### src/rtl/tmds_pkg.sv
`default_nettype none
// tmds_pkg: shared DVI 1.0 TMDS constants and the 8-bit population count helper.
package tmds_pkg;

  localparam logic [9:0] CTRL_00 = 10'h354;
  localparam logic [9:0] CTRL_01 = 10'h0AB;
  localparam logic [9:0] CTRL_10 = 10'h154;
  localparam logic [9:0] CTRL_11 = 10'h2AB;

  localparam int CNT_W = 5;

  function automatic logic [3:0] popcount8(input logic [7:0] v);
    logic [3:0] n;
    n = 4'd0;
    for (int i = 0; i < 8; i++) begin
      n = n + {3'd0, v[i]};
    end
    return n;
  endfunction

endpackage
`default_nettype wire

### src/rtl/tmds_encoder.sv
`default_nettype none
// tmds_encoder: DVI 1.0 TMDS 8b/10b encoder for one channel, two-stage pipeline
// (transition minimisation, then DC balance with a signed running disparity).
module tmds_encoder
  import tmds_pkg::*;
(
  input  logic       pix_clk,
  input  logic       rst,
  input  logic       de,
  input  logic [7:0] data,
  input  logic [1:0] ctrl,
  output logic [9:0] tmds
);

  localparam logic signed [CNT_W-1:0] CNT_TWO  = CNT_W'(2);
  localparam logic signed [CNT_W-1:0] CNT_ZERO = '0;

  logic [8:0]              q_m_next;
  logic [8:0]              q_m;
  logic                    de_s1;
  logic [1:0]              ctrl_s1;
  logic signed [CNT_W-1:0] cnt;

  logic [3:0]              n1d;
  logic                    use_xnor;
  logic [3:0]              n1;
  logic [3:0]              n0;
  logic signed [CNT_W-1:0] diff;
  logic signed [CNT_W-1:0] bias;
  logic signed [CNT_W-1:0] cnt_next;
  logic [9:0]              sym_next;

  always_comb begin
    n1d         = popcount8(data);
    use_xnor    = (n1d > 4'd4) || ((n1d == 4'd4) && !data[0]);
    q_m_next    = '0;
    q_m_next[0] = data[0];
    for (int i = 1; i < 8; i++) begin
      q_m_next[i] = use_xnor ? ~(q_m_next[i-1] ^ data[i]) : (q_m_next[i-1] ^ data[i]);
    end
    q_m_next[8] = ~use_xnor;
  end

  // diff is N1-N0 of the stage-1 word; bias is the 2*q_m[8] correction term.
  always_comb begin
    n1       = popcount8(q_m[7:0]);
    n0       = 4'd8 - n1;
    diff     = $signed({1'b0, n1}) - $signed({1'b0, n0});
    bias     = q_m[8] ? CNT_TWO : CNT_ZERO;
    sym_next = {1'b0, q_m[8], q_m[7:0]};
    cnt_next = cnt;
    if ((cnt == CNT_ZERO) || (n1 == 4'd4)) begin
      sym_next = q_m[8] ? {2'b01, q_m[7:0]} : {2'b10, ~q_m[7:0]};
      cnt_next = q_m[8] ? (cnt + diff) : (cnt - diff);
    end else if ((!cnt[CNT_W-1] && (n1 > 4'd4)) || (cnt[CNT_W-1] && (n1 < 4'd4))) begin
      sym_next = {1'b1, q_m[8], ~q_m[7:0]};
      cnt_next = cnt + bias - diff;
    end else begin
      sym_next = {1'b0, q_m[8], q_m[7:0]};
      cnt_next = cnt + diff - (CNT_TWO - bias);
    end
  end

  always_ff @(posedge pix_clk) begin
    if (rst) begin
      q_m     <= '0;
      de_s1   <= 1'b0;
      ctrl_s1 <= 2'b00;
      tmds    <= CTRL_00;
      cnt     <= CNT_ZERO;
    end else begin
      q_m     <= q_m_next;
      de_s1   <= de;
      ctrl_s1 <= ctrl;
      if (de_s1) begin
        tmds <= sym_next;
        cnt  <= cnt_next;
      end else begin
        cnt <= CNT_ZERO;
        case (ctrl_s1)
          2'b00:   tmds <= CTRL_00;
          2'b01:   tmds <= CTRL_01;
          2'b10:   tmds <= CTRL_10;
          default: tmds <= CTRL_11;
        endcase
      end
    end
  end

endmodule
`default_nettype wire

### config.mk
export PLATFORM = asap7
export DESIGN_NAME = tmds_encoder
export DESIGN_NICKNAME = d
export VERILOG_FILES = /design/src/rtl/tmds_pkg.sv /design/src/rtl/tmds_encoder.sv
export SDC_FILE = /design/constraint.sdc
export NUM_CORES = 1
export LEC_CHECK = 0
export BUFFER_PORTS_ARGS = -buffer_cell BUFx4_ASAP7_75t_R
export CAP_MARGIN = 30
export CORE_ASPECT_RATIO = 2
export CORE_MARGIN = 0.75
export CORE_UTILIZATION = 41
export CORNER = TC
export DETAILED_ROUTE_END_ITERATION = 8
export HOLD_SLACK_MARGIN = 10.0
export PLACE_DENSITY = 0.62
export SLEW_MARGIN = 20
export SYNTH_ARGS = -nofsm -noshare
export SYNTH_HDL_FRONTEND = slang
export SYNTH_SLANG_ARGS = --single-unit
export TNS_END_PERCENT = 5
### constraint.sdc
# times in ps, capacitances in fF
create_clock -name pix_clk -period 1880 [get_ports pix_clk]
set_clock_uncertainty 15 [all_clocks]
set_input_delay 94 -clock pix_clk [delete_from_list [all_inputs] [get_ports pix_clk]]
set_output_delay 94 -clock pix_clk [all_outputs]
set_load 10 [all_outputs]
### asap7_excerpts/config.mk
# From asap7/config.mk (excerpt)
# A value set with ?= is a default, which the design's own settings replace.
export DONT_USE_CELLS          = *x1p*_ASAP7* *xp*_ASAP7*
export DONT_USE_CELLS          += SDF* ICG*
export IO_PLACER_H             ?= M4
export IO_PLACER_V             ?= M5
export PLACE_DENSITY ?= 0.60
export MIN_ROUTING_LAYER       ?= M2
export MIN_CLK_ROUTING_LAYER   ?= M4
export MAX_ROUTING_LAYER       ?= M7
### asap7_excerpts/tech.lef
# From asap7/lef/asap7_tech_1x_201209.lef (excerpt)
LAYER M2
  TYPE ROUTING ;
  DIRECTION HORIZONTAL ;
  WIDTH 0.018 ;
  PITCH 0.045 0.036 ;
END M2
LAYER M3
  TYPE ROUTING ;
  DIRECTION VERTICAL ;
  PITCH 0.036 ;
  WIDTH 0.018 ;
END M3
LAYER M4
  TYPE ROUTING ;
  DIRECTION HORIZONTAL ;
  PITCH 0.048 ;
  WIDTH 0.024 ;
END M4
LAYER M5
  TYPE ROUTING ;
  DIRECTION VERTICAL ;
  PITCH 0.048 ;
  WIDTH 0.024 ;
END M5
LAYER M6
  TYPE ROUTING ;
  DIRECTION HORIZONTAL ;
  PITCH 0.064 ;
  WIDTH 0.032 ;
END M6
LAYER M7
  TYPE ROUTING ;
  DIRECTION VERTICAL ;
  PITCH 0.064 ;
  WIDTH 0.032 ;
  TYPE ROUTING ;
  DIRECTION VERTICAL ;
END M7
# From asap7/lef/asap7sc7p5t_28_R_1x_220121a.lef (excerpt)
SITE asap7sc7p5t
  CLASS CORE ;
  SIZE 0.054 BY 0.270 ;
END asap7sc7p5t
### asap7_excerpts/setRC.tcl
# From asap7/setRC.tcl (excerpt)
# kohm/um and fF/um, for estimates until the routed wires are extracted.
set_layer_rc -layer M2 -resistance 4.62311E-02 -capacitance 1.84542E-01
set_layer_rc -layer M3 -resistance 3.63251E-02 -capacitance 1.53955E-01
set_layer_rc -layer M4 -resistance 2.03083E-02 -capacitance 1.89434E-01
set_layer_rc -layer M5 -resistance 1.93005E-02 -capacitance 1.71593E-01
set_layer_rc -layer M6 -resistance 1.18619E-02 -capacitance 1.76146E-01
set_layer_rc -layer M7 -resistance 1.25311E-02 -capacitance 1.47030E-01
set_wire_rc -signal -resistance 3.23151E-02 -capacitance 1.73323E-01
set_wire_rc -clock -resistance 5.13971E-02 -capacitance 1.44549E-01
### asap7_excerpts/cells.lib
/* An excerpt, not the whole library; the values are those that the flow read. It holds, for a
   selection of cell families, the type with the most total area after synthesis of the first run.
   It also covers part of the worst setup path after synthesis of the first run. Delay tables are
   given for some arcs of that path, cut to the rows and columns near its slews and loads. Of an
   arc's conditions, only those that set its delay on the path are kept. The other tables are
   samples, cut to their first index points. All files have the units and conditions of the first.
   Other cells, attributes and tables are omitted. */
/* asap7/lib/NLDM/asap7sc7p5t_AO_RVT_TT_nldm_211120.lib.gz */
library (asap7sc7p5t_AO_RVT_TT_nldm_211120) {
  delay_model : table_lookup;
  capacitive_load_unit (1,ff);
  leakage_power_unit : "1pW";
  time_unit : "1ps";
  voltage_unit : "1V";
  input_threshold_pct_fall : 50;
  input_threshold_pct_rise : 50;
  nom_temperature : 25;
  nom_voltage : 0.7;
  output_threshold_pct_fall : 50;
  output_threshold_pct_rise : 50;
  slew_lower_threshold_pct_fall : 10;
  slew_lower_threshold_pct_rise : 10;
  slew_upper_threshold_pct_fall : 90;
  slew_upper_threshold_pct_rise : 90;
  operating_conditions (PVT_0P7V_25C) {
    process : 1;
    temperature : 25;
    voltage : 0.7;
  }
  lu_table_template (delay_template_7x7_x1) {
    variable_1 : input_net_transition;
    variable_2 : total_output_net_capacitance;
  }
  cell (AOI211x1_ASAP7_75t_R) {
    area : 0.17496;
    pin (Y) {
      direction : output;
      function : "(!A1 * !B * !C) + (!A2 * !B * !C)";
      timing () {
        related_pin : "A2";
        timing_sense : negative_unate;
        timing_type : combinational;
        cell_rise (delay_template_7x7_x1) {
          index_1 ("10, 20, 40");
          index_2 ("0.72, 1.44, 2.88");
          values ( \
            "14.4455, 18.7541, 27.1934", \
            "16.4811, 20.8567, 29.3555", \
            "19.1619, 24.1677, 33.2664" \
          );
        }
      }
    }
    pin (A1) {
      direction : input;
      capacitance : 0.821352;
    }
    pin (A2) {
      direction : input;
      capacitance : 0.905058;
    }
    pin (B) {
      direction : input;
      capacitance : 0.880672;
    }
    pin (C) {
      direction : input;
      capacitance : 0.96419;
    }
  }
}
/* asap7/lib/NLDM/asap7sc7p5t_INVBUF_RVT_TT_nldm_220122.lib.gz */
library (asap7sc7p5t_INVBUF_RVT_TT_nldm_211120) {
  lu_table_template (delay_template_7x7_x1) {
    variable_1 : input_net_transition;
    variable_2 : total_output_net_capacitance;
  }
  cell (BUFx2_ASAP7_75t_R) {
    area : 0.0729;
    pin (Y) {
      direction : output;
      function : "A";
      timing () {
        related_pin : "A";
        timing_sense : positive_unate;
        timing_type : combinational;
        cell_rise (delay_template_7x7_x1) {
          index_1 ("5, 10");
          index_2 ("2.88, 5.76, 11.52");
          values ( \
            "20.4947, 26.5415, 38.1179", \
            "22.2233, 28.3809, 39.8884" \
          );
        }
      }
    }
    pin (A) {
      direction : input;
      capacitance : 0.534279;
    }
  }
}
/* asap7/lib/NLDM/asap7sc7p5t_OA_RVT_TT_nldm_211120.lib.gz */
library (asap7sc7p5t_OA_RVT_TT_nldm_211120) {
  lu_table_template (delay_template_7x7_x1) {
    variable_1 : input_net_transition;
    variable_2 : total_output_net_capacitance;
  }
  cell (OA21x2_ASAP7_75t_R) {
    area : 0.10206;
    pin (Y) {
      direction : output;
      function : "(A1 * B) + (A2 * B)";
      timing () {
        related_pin : "A2";
        timing_sense : positive_unate;
        timing_type : combinational;
        cell_rise (delay_template_7x7_x1) {
          index_1 ("5, 10");
          index_2 ("1.44, 2.88, 5.76");
          values ( \
            "20.4887, 24.1613, 30.5242", \
            "21.9589, 25.6327, 31.9927" \
          );
        }
      }
    }
    pin (A1) {
      direction : input;
      capacitance : 0.554684;
    }
    pin (A2) {
      direction : input;
      capacitance : 0.584891;
    }
    pin (B) {
      direction : input;
      capacitance : 0.572654;
    }
  }
}
/* asap7/lib/NLDM/asap7sc7p5t_SEQ_RVT_TT_nldm_220123.lib */
library (asap7sc7p5t_SEQ_RVT_TT_nldm_220123) {
  power_lut_template (passive_power_template_7x1) {
    variable_1 : input_transition_time;
  }
  cell (DFFHQNx1_ASAP7_75t_R) {
    area : 0.2916;
    leakage_power () {
      value : 229.737;
    }
    pin (QN) {
      direction : output;
      function : "IQN";
    }
    pin (CLK) {
      direction : input;
      capacitance : 0.474736;
      internal_power () {
        when : "(!D * !QN)";
        fall_power (passive_power_template_7x1) {
          index_1 ("5, 10");
          values ( \
            "0.573837, 0.570405" \
          );
        }
      }
    }
    pin (D) {
      direction : input;
      capacitance : 0.558822;
    }
    ff (IQN,IQNN) {
      clocked_on : "CLK";
      next_state : "!D";
    }
  }
}
/* asap7/lib/NLDM/asap7sc7p5t_SIMPLE_RVT_TT_nldm_211120.lib.gz */
library (asap7sc7p5t_SIMPLE_RVT_TT_nldm_211120) {
  lu_table_template (delay_template_7x7_x1) {
    variable_1 : input_net_transition;
    variable_2 : total_output_net_capacitance;
  }
  cell (FAx1_ASAP7_75t_R) {
    area : 0.20412;
    leakage_power () {
      value : 212.189;
    }
    pin (CON) {
      direction : output;
      function : "(!A * !B) + (!A * !CI) + (!B * !CI)";
      timing () {
        related_pin : "CI";
        timing_sense : negative_unate;
        timing_type : combinational;
        when : "(!A * B)";
        cell_rise (delay_template_7x7_x1) {
          index_1 ("20, 40, 80");
          index_2 ("0.72, 1.44, 2.88");
          values ( \
            "23.0903, 28.9828, 40.3977", \
            "29.4827, 35.5839, 47.0042", \
            "38.4409, 46.6601, 60.2238" \
          );
        }
      }
    }
    pin (SN) {
      direction : output;
      function : "(A * B * !CI) + (A * !B * CI) + (!A * B * CI) + (!A * !B * !CI)";
    }
    pin (A) {
      direction : input;
      capacitance : 1.82696;
    }
    pin (B) {
      direction : input;
      capacitance : 1.99671;
    }
    pin (CI) {
      direction : input;
      capacitance : 1.49446;
    }
  }
  cell (OR3x1_ASAP7_75t_R) {
    area : 0.08748;
    pin (Y) {
      direction : output;
      function : "(A) + (B) + (C)";
      timing () {
        related_pin : "C";
        timing_sense : positive_unate;
        timing_type : combinational;
        cell_fall (delay_template_7x7_x1) {
          index_1 ("20, 40, 80");
          index_2 ("0.72, 1.44, 2.88");
          values ( \
            "31.1625, 34.7543, 40.6799", \
            "34.8504, 38.4776, 44.4442", \
            "40.131, 43.9123, 50.0861" \
          );
        }
      }
    }
    pin (A) {
      direction : input;
      capacitance : 0.591509;
    }
    pin (B) {
      direction : input;
      capacitance : 0.553062;
    }
    pin (C) {
      direction : input;
      capacitance : 0.553348;
    }
  }
  cell (XNOR2x2_ASAP7_75t_R) {
    area : 0.16038;
    leakage_power () {
      value : 236.537;
    }
    pin (Y) {
      direction : output;
      function : "(A * B) + (!A * !B)";
    }
    pin (A) {
      direction : input;
      capacitance : 0.972655;
    }
    pin (B) {
      direction : input;
      capacitance : 0.940348;
    }
  }
  cell (XOR2x1_ASAP7_75t_R) {
    area : 0.17496;
    pin (Y) {
      direction : output;
      function : "(A * !B) + (!A * B)";
      timing () {
        related_pin : "B";
        timing_sense : positive_unate;
        timing_type : combinational;
        when : "!A";
        cell_fall (delay_template_7x7_x1) {
          index_1 ("10, 20, 40");
          index_2 ("0.72, 1.44");
          values ( \
            "23.4832, 25.4951", \
            "26.6761, 28.7041", \
            "32.6048, 34.7046" \
          );
        }
      }
    }
    pin (A) {
      direction : input;
      capacitance : 1.519;
    }
    pin (B) {
      direction : input;
      capacitance : 1.52258;
    }
  }
}
**Word-level counts from Yosys, hierarchy flattened**

Index checks and enable logic that the tools add are counted.

- Flip-flop bits (word level): 27
- Latch bits: 0
- Memory bits (writable): 0
- Bits in read-only memories: 0
- Bits of input ports: 13
- Output and inout port bits: 10
- Word-level logic and storage cells: 78
- Memories: 0

- Add/sub/neg operators: 22
- $mul: 0
- Div/mod/pow operators: 0
- $lt $le $gt $ge: 3
- Equality and inequality tests: 4
- Shift operators: 0
- Multiplexer cells: 16
- Bitwise logic cells: 17
- Reduce and logical (&&, ||, !) cells: 11

Operators by type and width:

| kind | number |
|---|---|
| $mux W10 | 4 |
| $add A4 B1 Y4 | 8 |
| $pmux W10 S3 | 1 |
| $mux W5 | 3 |
| $sub A5 B5 Y5 | 2 |
| $not A1 Y1 | 9 |
| $add A3 B1 Y4 | 2 |
| $eq A4 B3 Y1 const B | 2 |
| $gt A4 B3 Y1 const B | 2 |
| $not A8 Y8 | 1 |
| $mux W1 | 7 |
| $xor A1 B1 Y1 | 7 |
| $add A2 B1 Y3 | 2 |
| $add A5 B3 Y5 | 1 |
| $add A5 B5 Y5 | 1 |
| $logic_not A5 Y1 | 1 |
| $sub A4 B4 Y5 | 1 |
| $sub A5 B3 Y5 | 1 |
| $add A1 B1 Y2 | 2 |
| $lt A4 B3 Y1 const B | 1 |
| $sub A4 B4 Y4 const A | 1 |
| $logic_and A1 B1 Y1 | 3 |
| $logic_or A1 B1 Y1 | 3 |
| $sub A2 B2 Y3 const A | 1 |
| 6 further kinds | 7 |

**Longest topological paths before layout**

Gate-level depths: netlist of the first run.

- Word-level depth: 29
- Mapped depth: 17
- Depth with buffers taken out: 17

**Least setup slack after synthesis of the first run**

No wires, ideal clock.

- Kind: reg-to-reg
- Start point: reg q_m[1]
- End point: reg cnt[4]
- Setup time: 17.8 ps
- Arrival: 635.7 ps
- Data required time: 1847.2 ps
- Slack: 1211.5 ps
- Cell stages (with the launch flop): 18
- Path buffers: 1
- Period minus slack after synthesis: 668.5 ps
- Path through: DFFHQNx1 FAx1 FAx1 INVx1 FAx1 INVx1 FAx1 OR3x1 AOI21x1 AO21x1 BUFx2 FAx1 INVx1 AND4x1 XOR2x1 AOI211x1 OA21x2 OA21x2

- Word-level cells in the longest chain between the ends: 13
- Elaborated cells between the ends (all ways): 23
- Those cells by class: 13 x add/sub; 2 x order compare; 1 x eq/ne; 3 x mux; 4 x reduce/logical

Ends and longest elaborated chain:

| item | line | source |
|---|---|---|
| start: declaration | tmds_encoder.sv:19 | `logic [8:0] q_m;` |
| start signal: assignment | tmds_encoder.sv:72 | `q_m <= q_m_next;` |
| $add A1 B1 Y2 * | tmds_pkg.sv:16 | `n = n + {3'd0, v[i]};` |
| $add A2 B1 Y3 * | tmds_pkg.sv:16 |  |
| $add A3 B1 Y4 * | tmds_pkg.sv:16 |  |
| $add A4 B1 Y4 * (4 in a row) | tmds_pkg.sv:16 |  |
| $sub A4 B4 Y4 | tmds_encoder.sv:47 | `n0 = 4'd8 - n1;` |
| $sub A4 B4 Y5 | tmds_encoder.sv:48 | `diff = $signed({1'b0, n1}) - $signed({1'b0, n0});` |
| $add A5 B5 Y5 | tmds_encoder.sv:54, tmds_encoder.sv:60 |  |
| $sub A5 B3 Y5 | tmds_encoder.sv:60 | `cnt_next = cnt + diff - (CNT_TWO - bias);` |
| $mux W5 | tmds_encoder.sv:55 | `end else if ((!cnt[CNT_W-1] && (n1 > 4'd4)) \|\| (cnt[CNT_W-1] && (n1 < 4'd4))) begin` |
| $mux W5 * | tmds_encoder.sv:52 | `if ((cnt == CNT_ZERO) \|\| (n1 == 4'd4)) begin` |
| end signal: assignment | tmds_encoder.sv:77 | `cnt <= cnt_next;` |
| end: declaration | tmds_encoder.sv:22 | `logic signed [CNT_W-1:0] cnt;` |

Mark *: on every way between the ends. The rest lies on a longest branch, timed or not.
A chain may end at the register's enable or synchronous reset.

**Worst setup path in the final report of the first run**

Same ends and word-level chain as after synthesis.

**Cells and area after synthesis of the first run, for the excerpt's cell types**

Instances and area:

| cell | number | area of all instances (um^2) |
|---|---|---|
| DFFHQNx1 | 26 | 7.582 |
| FAx1 | 13 | 2.654 |
| XNOR2x2 | 14 | 2.245 |
| OA21x2 | 7 | 0.714 |
| BUFx2 | 4 | 0.292 |
| OR3x1 | 3 | 0.262 |
| AOI211x1 | 1 | 0.175 |
| XOR2x1 | 1 | 0.175 |
| other types (22) | 121 | 11.460 |
| all cells | 190 | 25.559 |

**Slew, load and delay along the worst setup path after synthesis of the first run**

No wires, ideal clock.

- Kind: reg-to-reg
- Launch clock arrival: 0.0 ps

Arcs:

| cell | arc | edge in and out | slew at the input (ps) | fanout | output load (fF) | cell delay (ps) |
|---|---|---|---|---|---|---|
| DFFHQNx1 | CLK->QN | rise->fall | 0.0 | 2 | 3.52 | 60.0 |
| FAx1 | B->CON | fall->rise | 39.0 | 3 | 3.69 | 54.9 |
| FAx1 | CON->SN | rise->fall | 84.0 | 1 | 1.49 | 31.4 |
| FAx1 | CI->CON | fall->rise | 42.2 | 1 | 1.19 | 34.1 |
| FAx1 | CON->SN | rise->fall | 47.3 | 1 | 0.62 | 18.6 |
| INVx1 | A->Y | fall->rise | 32.0 | 1 | 1.49 | 18.8 |
| FAx1 | CI->CON | rise->fall | 21.6 | 1 | 0.62 | 18.7 |
| INVx1 | A->Y | fall->rise | 24.8 | 2 | 2.94 | 23.1 |
| FAx1 | A->SN | rise->fall | 30.7 | 3 | 2.34 | 75.7 |
| OR3x1 | C->Y | fall->fall | 59.4 | 4 | 2.68 | 46.3 |
| AOI21x1 | B->Y | fall->rise | 25.9 | 3 | 1.99 | 21.8 |
| AO21x1 | B->Y | rise->rise | 31.3 | 1 | 0.53 | 20.0 |
| BUFx2 | A->Y | rise->rise | 9.8 | 4 | 5.92 | 28.6 |
| FAx1 | B->CON | rise->fall | 29.6 | 2 | 2.07 | 31.5 |
| FAx1 | CON->SN | fall->rise | 45.0 | 1 | 0.62 | 21.8 |
| INVx1 | A->Y | rise->fall | 37.7 | 3 | 2.21 | 20.8 |
| AND4x1 | B->Y | fall->fall | 23.3 | 2 | 1.98 | 25.5 |
| XOR2x1 | B->Y | fall->fall | 17.6 | 1 | 0.91 | 26.4 |
| AOI211x1 | A2->Y | fall->rise | 18.9 | 1 | 0.57 | 15.4 |
| OA21x2 | B->Y | rise->rise | 19.1 | 1 | 0.58 | 22.8 |
| OA21x2 | A2->Y | rise->rise | 9.6 | 1 | 0.56 | 19.6 |

- Arrival: 635.7 ps
- Data required time: 1847.2 ps
- Slack: 1211.5 ps

==> results of run 1 <==
[worst paths after layout]
check	depth (start not counted)	slack [ps]	end
setup / recovery	16	1174	cnt[4]$_SDFF_PP0_
hold / removal	2	47	ctrl_s1[1]$_SDFF_PP0_
setup reg to reg	16	1174	cnt[4]$_SDFF_PP0_
hold reg to reg	2	60	tmds[5]$_SDFF_PP0_
[per-stage QoR]
stage	setup WS, ps	instance area [sq um]	hold slack (ps)	instances	util [%]
after floorplan	1212	25.6	56.1	190	-
after global placement	1182	29.8	59.9	289	48.3
after detailed placement	1173	29.8	60.8	289	48.3
after CTS	1175	30.2	46.1	293	49.0
after global routing	1141	30.2	43.3	293	49.0
final	1174	30.2	46.8	293	49.0
[cell families after synthesis]
kind of cell             Yosys count  synth area share (%)
flip-flops                        26                  29.7
adder cells (fa/ha/maj)           14                  10.9
AO/OA/AOI/OAI                     36                  16.4
XOR/XNOR                          32                  20.8
buffers and inverters             40                  7.76
AND/OR/NAND/NOR                   42                  14.5
[synthesized netlist by cell type (2+ instances only)]
cell type  count  area, sq um
AND2x2        16         1.40
AND3x1         3        0.262
AND4x1         2        0.204
AO211x2        2        0.467
AO21x1        10        0.875
AOI21x1        2        0.233
BUFx2          4        0.292
DFFHQNx1      26         7.58
FAx1          13         2.65
INVx1         34         1.49
NAND2x1        6        0.525
NOR2x1         9        0.787
OA211x2        3        0.350
OA21x2         7        0.714
OAI21x1        6        0.700
OR2x2          3        0.262
OR3x1          3        0.262
XNOR2x1       11         1.92
XNOR2x2       14         2.25
XOR2x2         6        0.962
[per-layer routing]
| metal | global-route usage (%) | vias up |
|---|---|---|
| M7 | 0 | - |
| M6 | 0 | 0 |
| M5 | 3.24 | 0 |
| M4 | 0.799 | 14 |
| M3 | 15.9 | 39 |
| M2 | 8.26 | 825 |
| M1 | - | 584 |
[sequential cells by signal, indices dropped and copies added, names as in the netlist]
register  cells
tmds         10
cnt           4
ctrl_s1       2
q_m           9
de_s1         1
[layout by cell type, fill, tap and decap left out, types with 2 or more instances in the layout]
master     n
OR3x1      3
AOI21x1    2
AND4x1     2
OA211x2    3
AO21x1    10
NAND2x1    6
AND3x1     3
NOR2x1     9
OAI21x1    6
BUFx4     25
DFFHQNx1  26
OR2x2      3
XNOR2x1   11
OA21x2     7
FAx1      13
AO211x2    2
AND2x2    16
INVx1     34
XNOR2x2   14
XOR2x2     6
[final cells by class]
| class | instances | share of cell area, % |
|---|---|---|
| inverter | 35 | 5.12 |
| timing repair buffer | 22 | 7.44 |
| sequential | 26 | 25.1 |
| tap | 82 | 7.92 |
| multi-input combinational | 124 | 53.0 |
| clock buffer | 4 | 1.40 |
==> impl_results.md, run 1 <==
* Status: completed
* Die ar. at 89.7 sq um
* Setup crit start kind: flip-flop
* CTS max path bufs at 2
* DRT antenna net count at 0
* Initial Utilization at 41.5%
* Unrepaired setup endpoints after global routing: false
* Slowest CP cell: FAx1
* Core box area at 61.6 sq um
* Sequential share of the synthesized area at 29.7%
* Largest net degree at the start of global routing at 15
* Area Overhead vs Synth at 18.1%
* Flops & latches, synth at 26
* Final worst-path cycle share at 37.6%
* Postcts setup bufs at 0
* Layout cell share with drive strength beyond 1 at 39.3%
* Worst R2R Start: q_m[1]$_SDFF_PP0_
* DR iter-0 viols at 34
* # clock sinks at 26
* Final setup violation count at 0
* Launch point of the worst path: q_m[1]$_SDFF_PP0_
* WL M4 at 9 um
* Initial DRT Pass Iterations at 2
* Register area at 7.58 sq um
* Syn Area/Cell at 0.135 sq um
* Row cnt at 41
* Delay-heaviest family, CP: adder cells
* Max_slew headroom at 60.9%
* H-tree depth at 1
* Mapped Area at 25.6 sq um
* TritonCTS clock tree: done
* Die extent in y at 12.7 um
* M3 WL at 262 um
* WP data required at 1911 ps
* Mapped Nets at 216
* Synthesized instance count at 190
* Clock latency at the later pin of the worst-skew pair at 55 ps
* Main synth FF type: DFFHQNx1
* Die width at 7.08 um
* Slew Limit Fails at 0
* Routed M2 length at 101 um
* Number of global-route vias before repair at 1,544
* HP Start: ctrl[1]
* I/O Pins at 23
* Final-report hold violation count at 0
* CP max FO at 4
* Layout fillers at 347
* Overall routing resource usage at 5.99%
* Final wirelength at 391 um
* Async set or reset register ratio after synthesis at 0%
* WL/cell at 1.33 um
* Yosys warnings at 1
* Setup Total Neg Slack at 0 ps
* # port buffers at 22
* First-pass GRT wire length at 657 um
* Ordered list of cells on the worst path: FAx1 -> FAx1 -> INVx1 -> FAx1 -> INVx1 -> FAx1 -> OR3x1 -> AOI21x1 -> AO21x1 -> FAx1 -> INVx1 -> AND4x1 -> XOR2x1 -> AOI211x1 -> OA21x2 -> OA21x2
* Slowest Stage Delay on Critical Path at 92 ps
* Resized cells post-CTS at 0
* Worst-path clk slew at 27 ps
* Vias per cell at 4.99
* Worst Path Buf+Inv at 3
* Diodes inserted at 0
* Worst EP arrival at 737 ps
* Multi-input gate area at 16.0 sq um
* Max-cap violation count at 0
* Top layer in use: M5
* Routability congestion estimate from global placement at 0.570
* Most frequent CP cell: FAx1
* Min-Delay Path Class: input pin to flip-flop
* Least-Margin Pin Slew at 125 ps
* Cell variety after synth at 30
* Crit path kind: flip-flop to flip-flop
* FMAX at 1.42 GHz
* Number of buffers created by CTS at 3
* Crit path time final at 706 ps
* DR vias at 1,462
* Nets at 238
* Critical Path End Type: flip-flop
* Root buffer cell: BUFx4
* Total gr overflow at 0
* # hold bufs at CTS at 0
* DRC viols at 0
* Post-DP HPWL at 350 um
Power of run 1 is left out: the tool's default activity adds up to more than one toggle a clock period on the data nets, which glitch-free logic cannot reach.
==> inputs of run 2 (changes only) <==
--- a/config.mk
+++ b/config.mk
@@ -13,7 +13,7 @@
 export CORNER = TC
 export DETAILED_ROUTE_END_ITERATION = 8
 export HOLD_SLACK_MARGIN = 10.0
-export PLACE_DENSITY = 0.62
+export PLACE_DENSITY = 0.64
 export SLEW_MARGIN = 20
 export SYNTH_ARGS = -nofsm -noshare
 export SYNTH_HDL_FRONTEND = slang
==> constraint.sdc (replaced) <==
# times in ps, capacitances in fF
create_clock -name pix_clk -period 635 [get_ports pix_clk]
set_clock_uncertainty 15 [all_clocks]
set_input_delay 31.75 -clock pix_clk [delete_from_list [all_inputs] [get_ports pix_clk]]
set_output_delay 31.75 -clock pix_clk [all_outputs]
set_load 10 [all_outputs]
==> impl_results.md, run 2 (synthesis results as in run 1) <==
* Status: completed
* Initial DRT Pass Iterations at 2
* Clock latency at the later pin of the worst-skew pair at 55 ps
* FMAX at 1.58 GHz
* Unrepaired setup endpoints after global routing: true
* DR iter-0 viols at 21
* Most frequent CP cell: FAx1
* Overall routing resource usage at 6.50%
* Initial Utilization at 41.5%
* Worst-path clk slew at 28 ps
* WL/cell at 1.32 um
* Least-Margin Pin Slew at 125 ps
* WL M4 at 7 um
* Setup crit start kind: flip-flop
* Die extent in y at 12.7 um
* Commonest non-fill, non-tap cell in the layout: INVx1
* Largest net degree at the start of global routing at 16
* Crit path kind: flip-flop to flip-flop
* H-tree depth at 1
* # clock sinks at 26
* Crit path time final at 634 ps
* Setup Total Neg Slack at 0 ps
* Routability congestion estimate from global placement at 0.560
* Number of global-route vias before repair at 1,689
* Final-report hold violation count at 0
* TritonCTS clock tree: done
* Routed M2 length at 109 um
* Worst EP arrival at 675 ps
* Number of buffers created by CTS at 3
* Die ar. at 89.7 sq um
* Slowest CP cell: FAx1
* CTS max path bufs at 2
* Total gr overflow at 0
* Post-DP HPWL at 365 um
* Root buffer cell: BUFx4
* Layout fillers at 334
* Max reg flops at 10
* Final worst-path cycle share at 99.9%
* Max-cap violation count at 0
* DR vias at 1,536
* Fin Hold WS at 12.2 ps
* Area Overhead vs Synth at 28.5%
* Diodes inserted at 0
* M3 WL at 297 um
* Critical Path End Type: flip-flop
* Register area at 7.58 sq um
* Largest register by flop count: tmds
* Die width at 7.08 um
* Multi-input gate area at 16.1 sq um
* WP data required at 676 ps
* Worst Path Buf+Inv at 4
* Top flop regs: tmds x10, q_m x9, cnt x4
* Min-Delay Path Class: input pin to flip-flop
* Ordered list of cells on the worst path: FAx1 -> FAx1 -> INVx1 -> FAx1 -> INVx1 -> FAx1 -> OR3x1 -> BUFx6f -> AO21x2 -> FAx1 -> INVx1 -> AND4x1 -> XOR2x1 -> AOI211x1 -> OA21x2 -> OA21x2
* I/O Pins at 23
* Post-layout util at 53.4%
* # port buffers at 22
* Slew Limit Fails at 0
* Most frequent cells in the layout: INVx1, DFFHQNx1, BUFx4, BUFx3, AND2x2
* Row cnt at 41
* DRT antenna net count at 0
* CP max FO at 3
* Vias per cell at 4.74
* Core box area at 61.6 sq um
* Final setup violation count at 0
* Delay-heaviest family, CP: adder cells
* Slowest Stage Delay on Critical Path at 77 ps
* Nets at 269
* Layout cell share with drive strength beyond 1 at 47.5%
* DRC viols at 0
* First-pass GRT wire length at 706 um
* Final wirelength at 429 um
* Max_slew headroom at 60.8%
## run 2: changes by cell type in the layout (fill, tap and decap cells not counted), sizes merged
cell | before | now
BUF | 26 | 56
INV | 35 | 36
## run 2: worst paths after layout
| path | start | endpoint | slack, ps | cells after the start |
|---|---|---|---|---|
| setup / recovery | q_m[1]$_SDFF_PP0_ | cnt[4]$_SDFF_PP0_ | 0.5 | 16 |
| hold / removal | data[3] | q_m[4]$_SDFF_PP0_ | 12 | 4 |
| setup reg to reg | q_m[1]$_SDFF_PP0_ | cnt[4]$_SDFF_PP0_ | 0.5 | 16 |
| hold reg to reg | q_m[8]$_SDFF_PP0_ | tmds[8]$_SDFF_PP1_ | 60 | 1 |
## run 2: metrics by stage
step / setup slack, ps / area, sq um / instances
6_report: 0.520 / 32.8 / 324
5_1_grt: -28.6 / 32.8 / 324
4_1_cts: 0.362 / 32.8 / 324
3_5_place_dp: -18.2 / 31.0 / 303
3_3_place_gp: -5.21 / 31.0 / 303
2_1_floorplan: -29.6 / 25.6 / 190
## run 2: per-layer routing
metal	vias up	share of wire [%]	track usage, %
M1	644	-	-
M2	844	25	8.30
M3	35	69	18.0
M4	13	1.6	0.893
M5	0	3.5	3.11
M6	0	0	0
M7	-	0	0
## run 2: timing repair
item                                    CTS  global route
endpoints found under the setup margin    1             2
setup buffers                             4             0
hold buffers                             13             0
endpoints found under the hold margin    10             0
pin swaps                                 7             2
resized for setup                         1             0
## run 2: final cells by class
cell class | count | area share [%]
flip-flops and latches | 26 | 23.1
inverters | 35 | 4.70
well taps | 82 | 7.28
multi-input cells | 124 | 48.9
clock buffers | 3 | 0.932
repair buffers | 53 | 14.9
clock inverters | 1 | 0.222
## run 2: worst register-to-register path: stages, from the launching register on
cell      delay, ps
DFFHQNx1         65
FAx1             77
FAx1             56
INVx1            19
FAx1             20
INVx1            21
FAx1             58
OR3x1            45
BUFx6f           23
AO21x2           29
FAx1             59
INVx1            19
AND4x1           39
XOR2x1           26
AOI211x1         20
OA21x2           22
OA21x2           23
Power of run 2 is left out for the same reason.
==> inputs of run 3 (changes only) <==
--- a/config.mk
+++ b/config.mk
@@ -5,6 +5,7 @@
 export SDC_FILE = /design/constraint.sdc
 export NUM_CORES = 1
 export LEC_CHECK = 0
+export ABC_AREA = 1
 export BUFFER_PORTS_ARGS = -buffer_cell BUFx4_ASAP7_75t_R
 export CAP_MARGIN = 30
 export CORE_ASPECT_RATIO = 2
==> impl_results.md, run 3 <==
* Status: completed
* Fin cells at 376
* Area leader, netlist: DFFHQNx1
* Launch point of the worst path: q_m[0]$_SDFF_PP0_
* Die extent in y at 13.3 um
* Initial DRT Pass Iterations at 2
* Worst R2R Start: q_m[0]$_SDFF_PP0_
* Most frequent CP cell: FAx1
* WP data required at 666 ps
* Main synth FF type: DFFHQNx1
* Largest net degree at the start of global routing at 16
* PwrDens at 10,000 mW/mm^2
* Worst Path Buf+Inv at 4
* Final setup violation count at 0
* # placed instances at 358
* Max reg flops at 10
* Clock latency at the later pin of the worst-skew pair at 57 ps
* Async set or reset register ratio after synthesis at 0%
* Vias per cell at 5.21
* Slowest Stage Delay on Critical Path at 77 ps
* Unrepaired setup endpoints after global routing: true
* Crit path kind: flip-flop to flip-flop
* Setup crit start kind: flip-flop
* Least-Margin Pin Slew at 95.2 ps
* Mapped Area at 28.6 sq um
* Min-Delay Path Class: input pin to flip-flop
* Slew Limit Fails at 0
* Synthesized instance count at 239
* Most instantiated library cell after synthesis: INVx1
* WL M4 at 10 um
* Worst EP arrival at 642 ps
* Syn Area/Cell at 0.120 sq um
* CTS max path bufs at 2
* Commonest non-fill, non-tap cell in the layout: INVx1
* CP max FO at 4
* Slowest CP cell: FAx1
* Number of global-route vias before repair at 2,176
* Initial Utilization at 41.8%
* H-tree depth at 1
* LEAKAGE at 0.0280 uW
* Post-synth top cells: INVx1, AOI21x1, DFFHQNx1
* Routability congestion estimate from global placement at 0.572
* Root buffer cell: BUFx4
* WL/cell at 1.39 um
* Crit path time final at 611 ps
* Worst-path clk slew at 28 ps
* DRT antenna net count at 0
* Ordered list of cells on the worst path: FAx1 -> FAx1 -> INVx1 -> FAx1 -> INVx1 -> FAx1 -> OR3x1 -> NAND2x2 -> BUFx6f -> XOR2x2 -> FAx1 -> INVx1 -> FAx1 -> XNOR2x2 -> AOI21x1 -> OAI21x1 -> AOI21x1
* Die ar. at 98.4 sq um
* Core box area at 68.3 sq um
* FMAX at 1.64 GHz
* First-pass GRT wire length at 891 um
* Final wirelength at 524 um
* Mapped Nets at 265
* Number of buffers created by CTS at 3
* HP Start: data[3]
* Final worst-path cycle share at 96.2%
* Delay-heaviest family, CP: adder cells
* # clock sinks at 26
* Cell variety after synth at 26
* Die width at 7.40 um
* Row cnt at 43
* Final-report hold violation count at 0
* DR vias at 1,960
* M3 WL at 367 um
* # port buffers at 22
* DR iter-0 viols at 18
* Most frequent cells in the layout: INVx1, AOI21x1, DFFHQNx1, BUFx4, OAI21x1
* Layout cell share with drive strength beyond 1 at 34.1%
* Total gr overflow at 0
* Flops & latches, synth at 26
* Overall routing resource usage at 7.49%
* Ranking of synthesized cells by area: DFFHQNx1, AOI21x1, FAx1
* Max-cap violation count at 0
* Critical Path End Type: flip-flop
* DRC viols at 0
* Diodes inserted at 0
* Top cell type's share of synthesized area at 26.5%
* Top flop regs: tmds x10, q_m x9, cnt x4
* Area Overhead vs Synth at 25.4%
* Sequential share of the synthesized area at 26.5%
* TritonCTS clock tree: done
* Layout fillers at 410
* Largest register by flop count: tmds
* Routed M2 length at 120 um
* I/O Pins at 23
* Nets at 317
* Post-DP HPWL at 471 um
* Power Total at 359 uW
* Yosys warnings at 1
* Max_slew headroom at 70.2%
* VDD IR max at 0.00434 V
run 3: changes by cell type after synthesis, sizes merged, moves of 4 or more:
cell / before / now
AO21: 11 / 18
AOI21: 2 / 28
INV: 35 / 52
NAND2: 6 / 19
NOR2: 9 / 13
OAI21: 6 / 21
XNOR2: 25 / 3
run 3: layout make-up:
cell class                 instances  area (sq um)  area share (%)
clock buffer                       3         0.306           0.855
clock inverter                     1        0.0729           0.204
inverter                          52          2.32            6.47
multi-input combinational        159          18.5            51.8
sequential                        26          7.58            21.2
tap                               86          2.51            7.00
timing repair buffer              49          4.49            12.5
run 3: where the power goes:
part           switching, uW  leakage, uW  internal (uW)
combinational            148       0.0217            123
sequential              5.44      0.00585           58.2
clock                   15.5     0.000435           9.31
total                    169       0.0280            190
run 3: per-stage QoR:
stage                     instance area, sq um  TNS, ps  hold slack, ps  setup WS [ps]  utilization [%]
after floorplan                           28.6    -5.56            23.8          -3.72                -
after CTS                                 35.7        0            12.4           14.8             52.2
after global placement                    34.3        0            43.3           5.21             50.2
final                                     35.8        0            13.2           24.0             52.4
after detailed placement                  34.3    -3.03            43.2          -3.03             50.2
after global routing                      35.8    -2.72            14.2          -2.72             52.4
run 3: per-layer routing:
layer	share of wire (%)	up-vias	GRT usage, %
M1	-	831	-
M2	23	1060	9.53
M3	70	45	20.9
M4	1.9	24	0.805
M5	4.8	0	3.39
M6	0	0	0
M7	0	-	0
run 3: final timing paths:
check                  endpoint  slack [ps]  cells after the start
max           cnt[4]$_SDFF_PP0_          24                     17
max reg2reg   cnt[4]$_SDFF_PP0_          24                     17
min reg2reg  tmds[7]$_SDFF_PP0_          50                      2
min           q_m[3]$_SDFF_PP0_          13                      4
run 3: logic make-up (layout without fill, tap and decap cells):
group                    after synthesis  in the layout  synth area share, %
adder cells (fa/ha/maj)               14             14                 9.75
buffers and inverters                 54            105                 8.58
AND/OR/NAND/NOR                       55             55                 18.5
XOR/XNOR                              13             13                 7.30
flip-flops                            26             26                 26.5
AO/OA/AOI/OAI                         77             77                 29.4
run 3: what timing repair did:
item	in CTS	in global routing
endpoints found under the setup margin	1	1
hold buffers	12	0
pin swaps	1	9
cloned	0	0
resized for setup	0	2
setup buffers	1	1
hold endpoints to repair	11	0
run 3: worst min-delay path: cells and delay by family:
family | cells | cell delay [ps]
buffers and inverters | 1 | 21
and+or+nand+nor | 1 | 15
AOI/OAI and AO/OA | 2 | 33
Power figures use the tool's default switching activity.
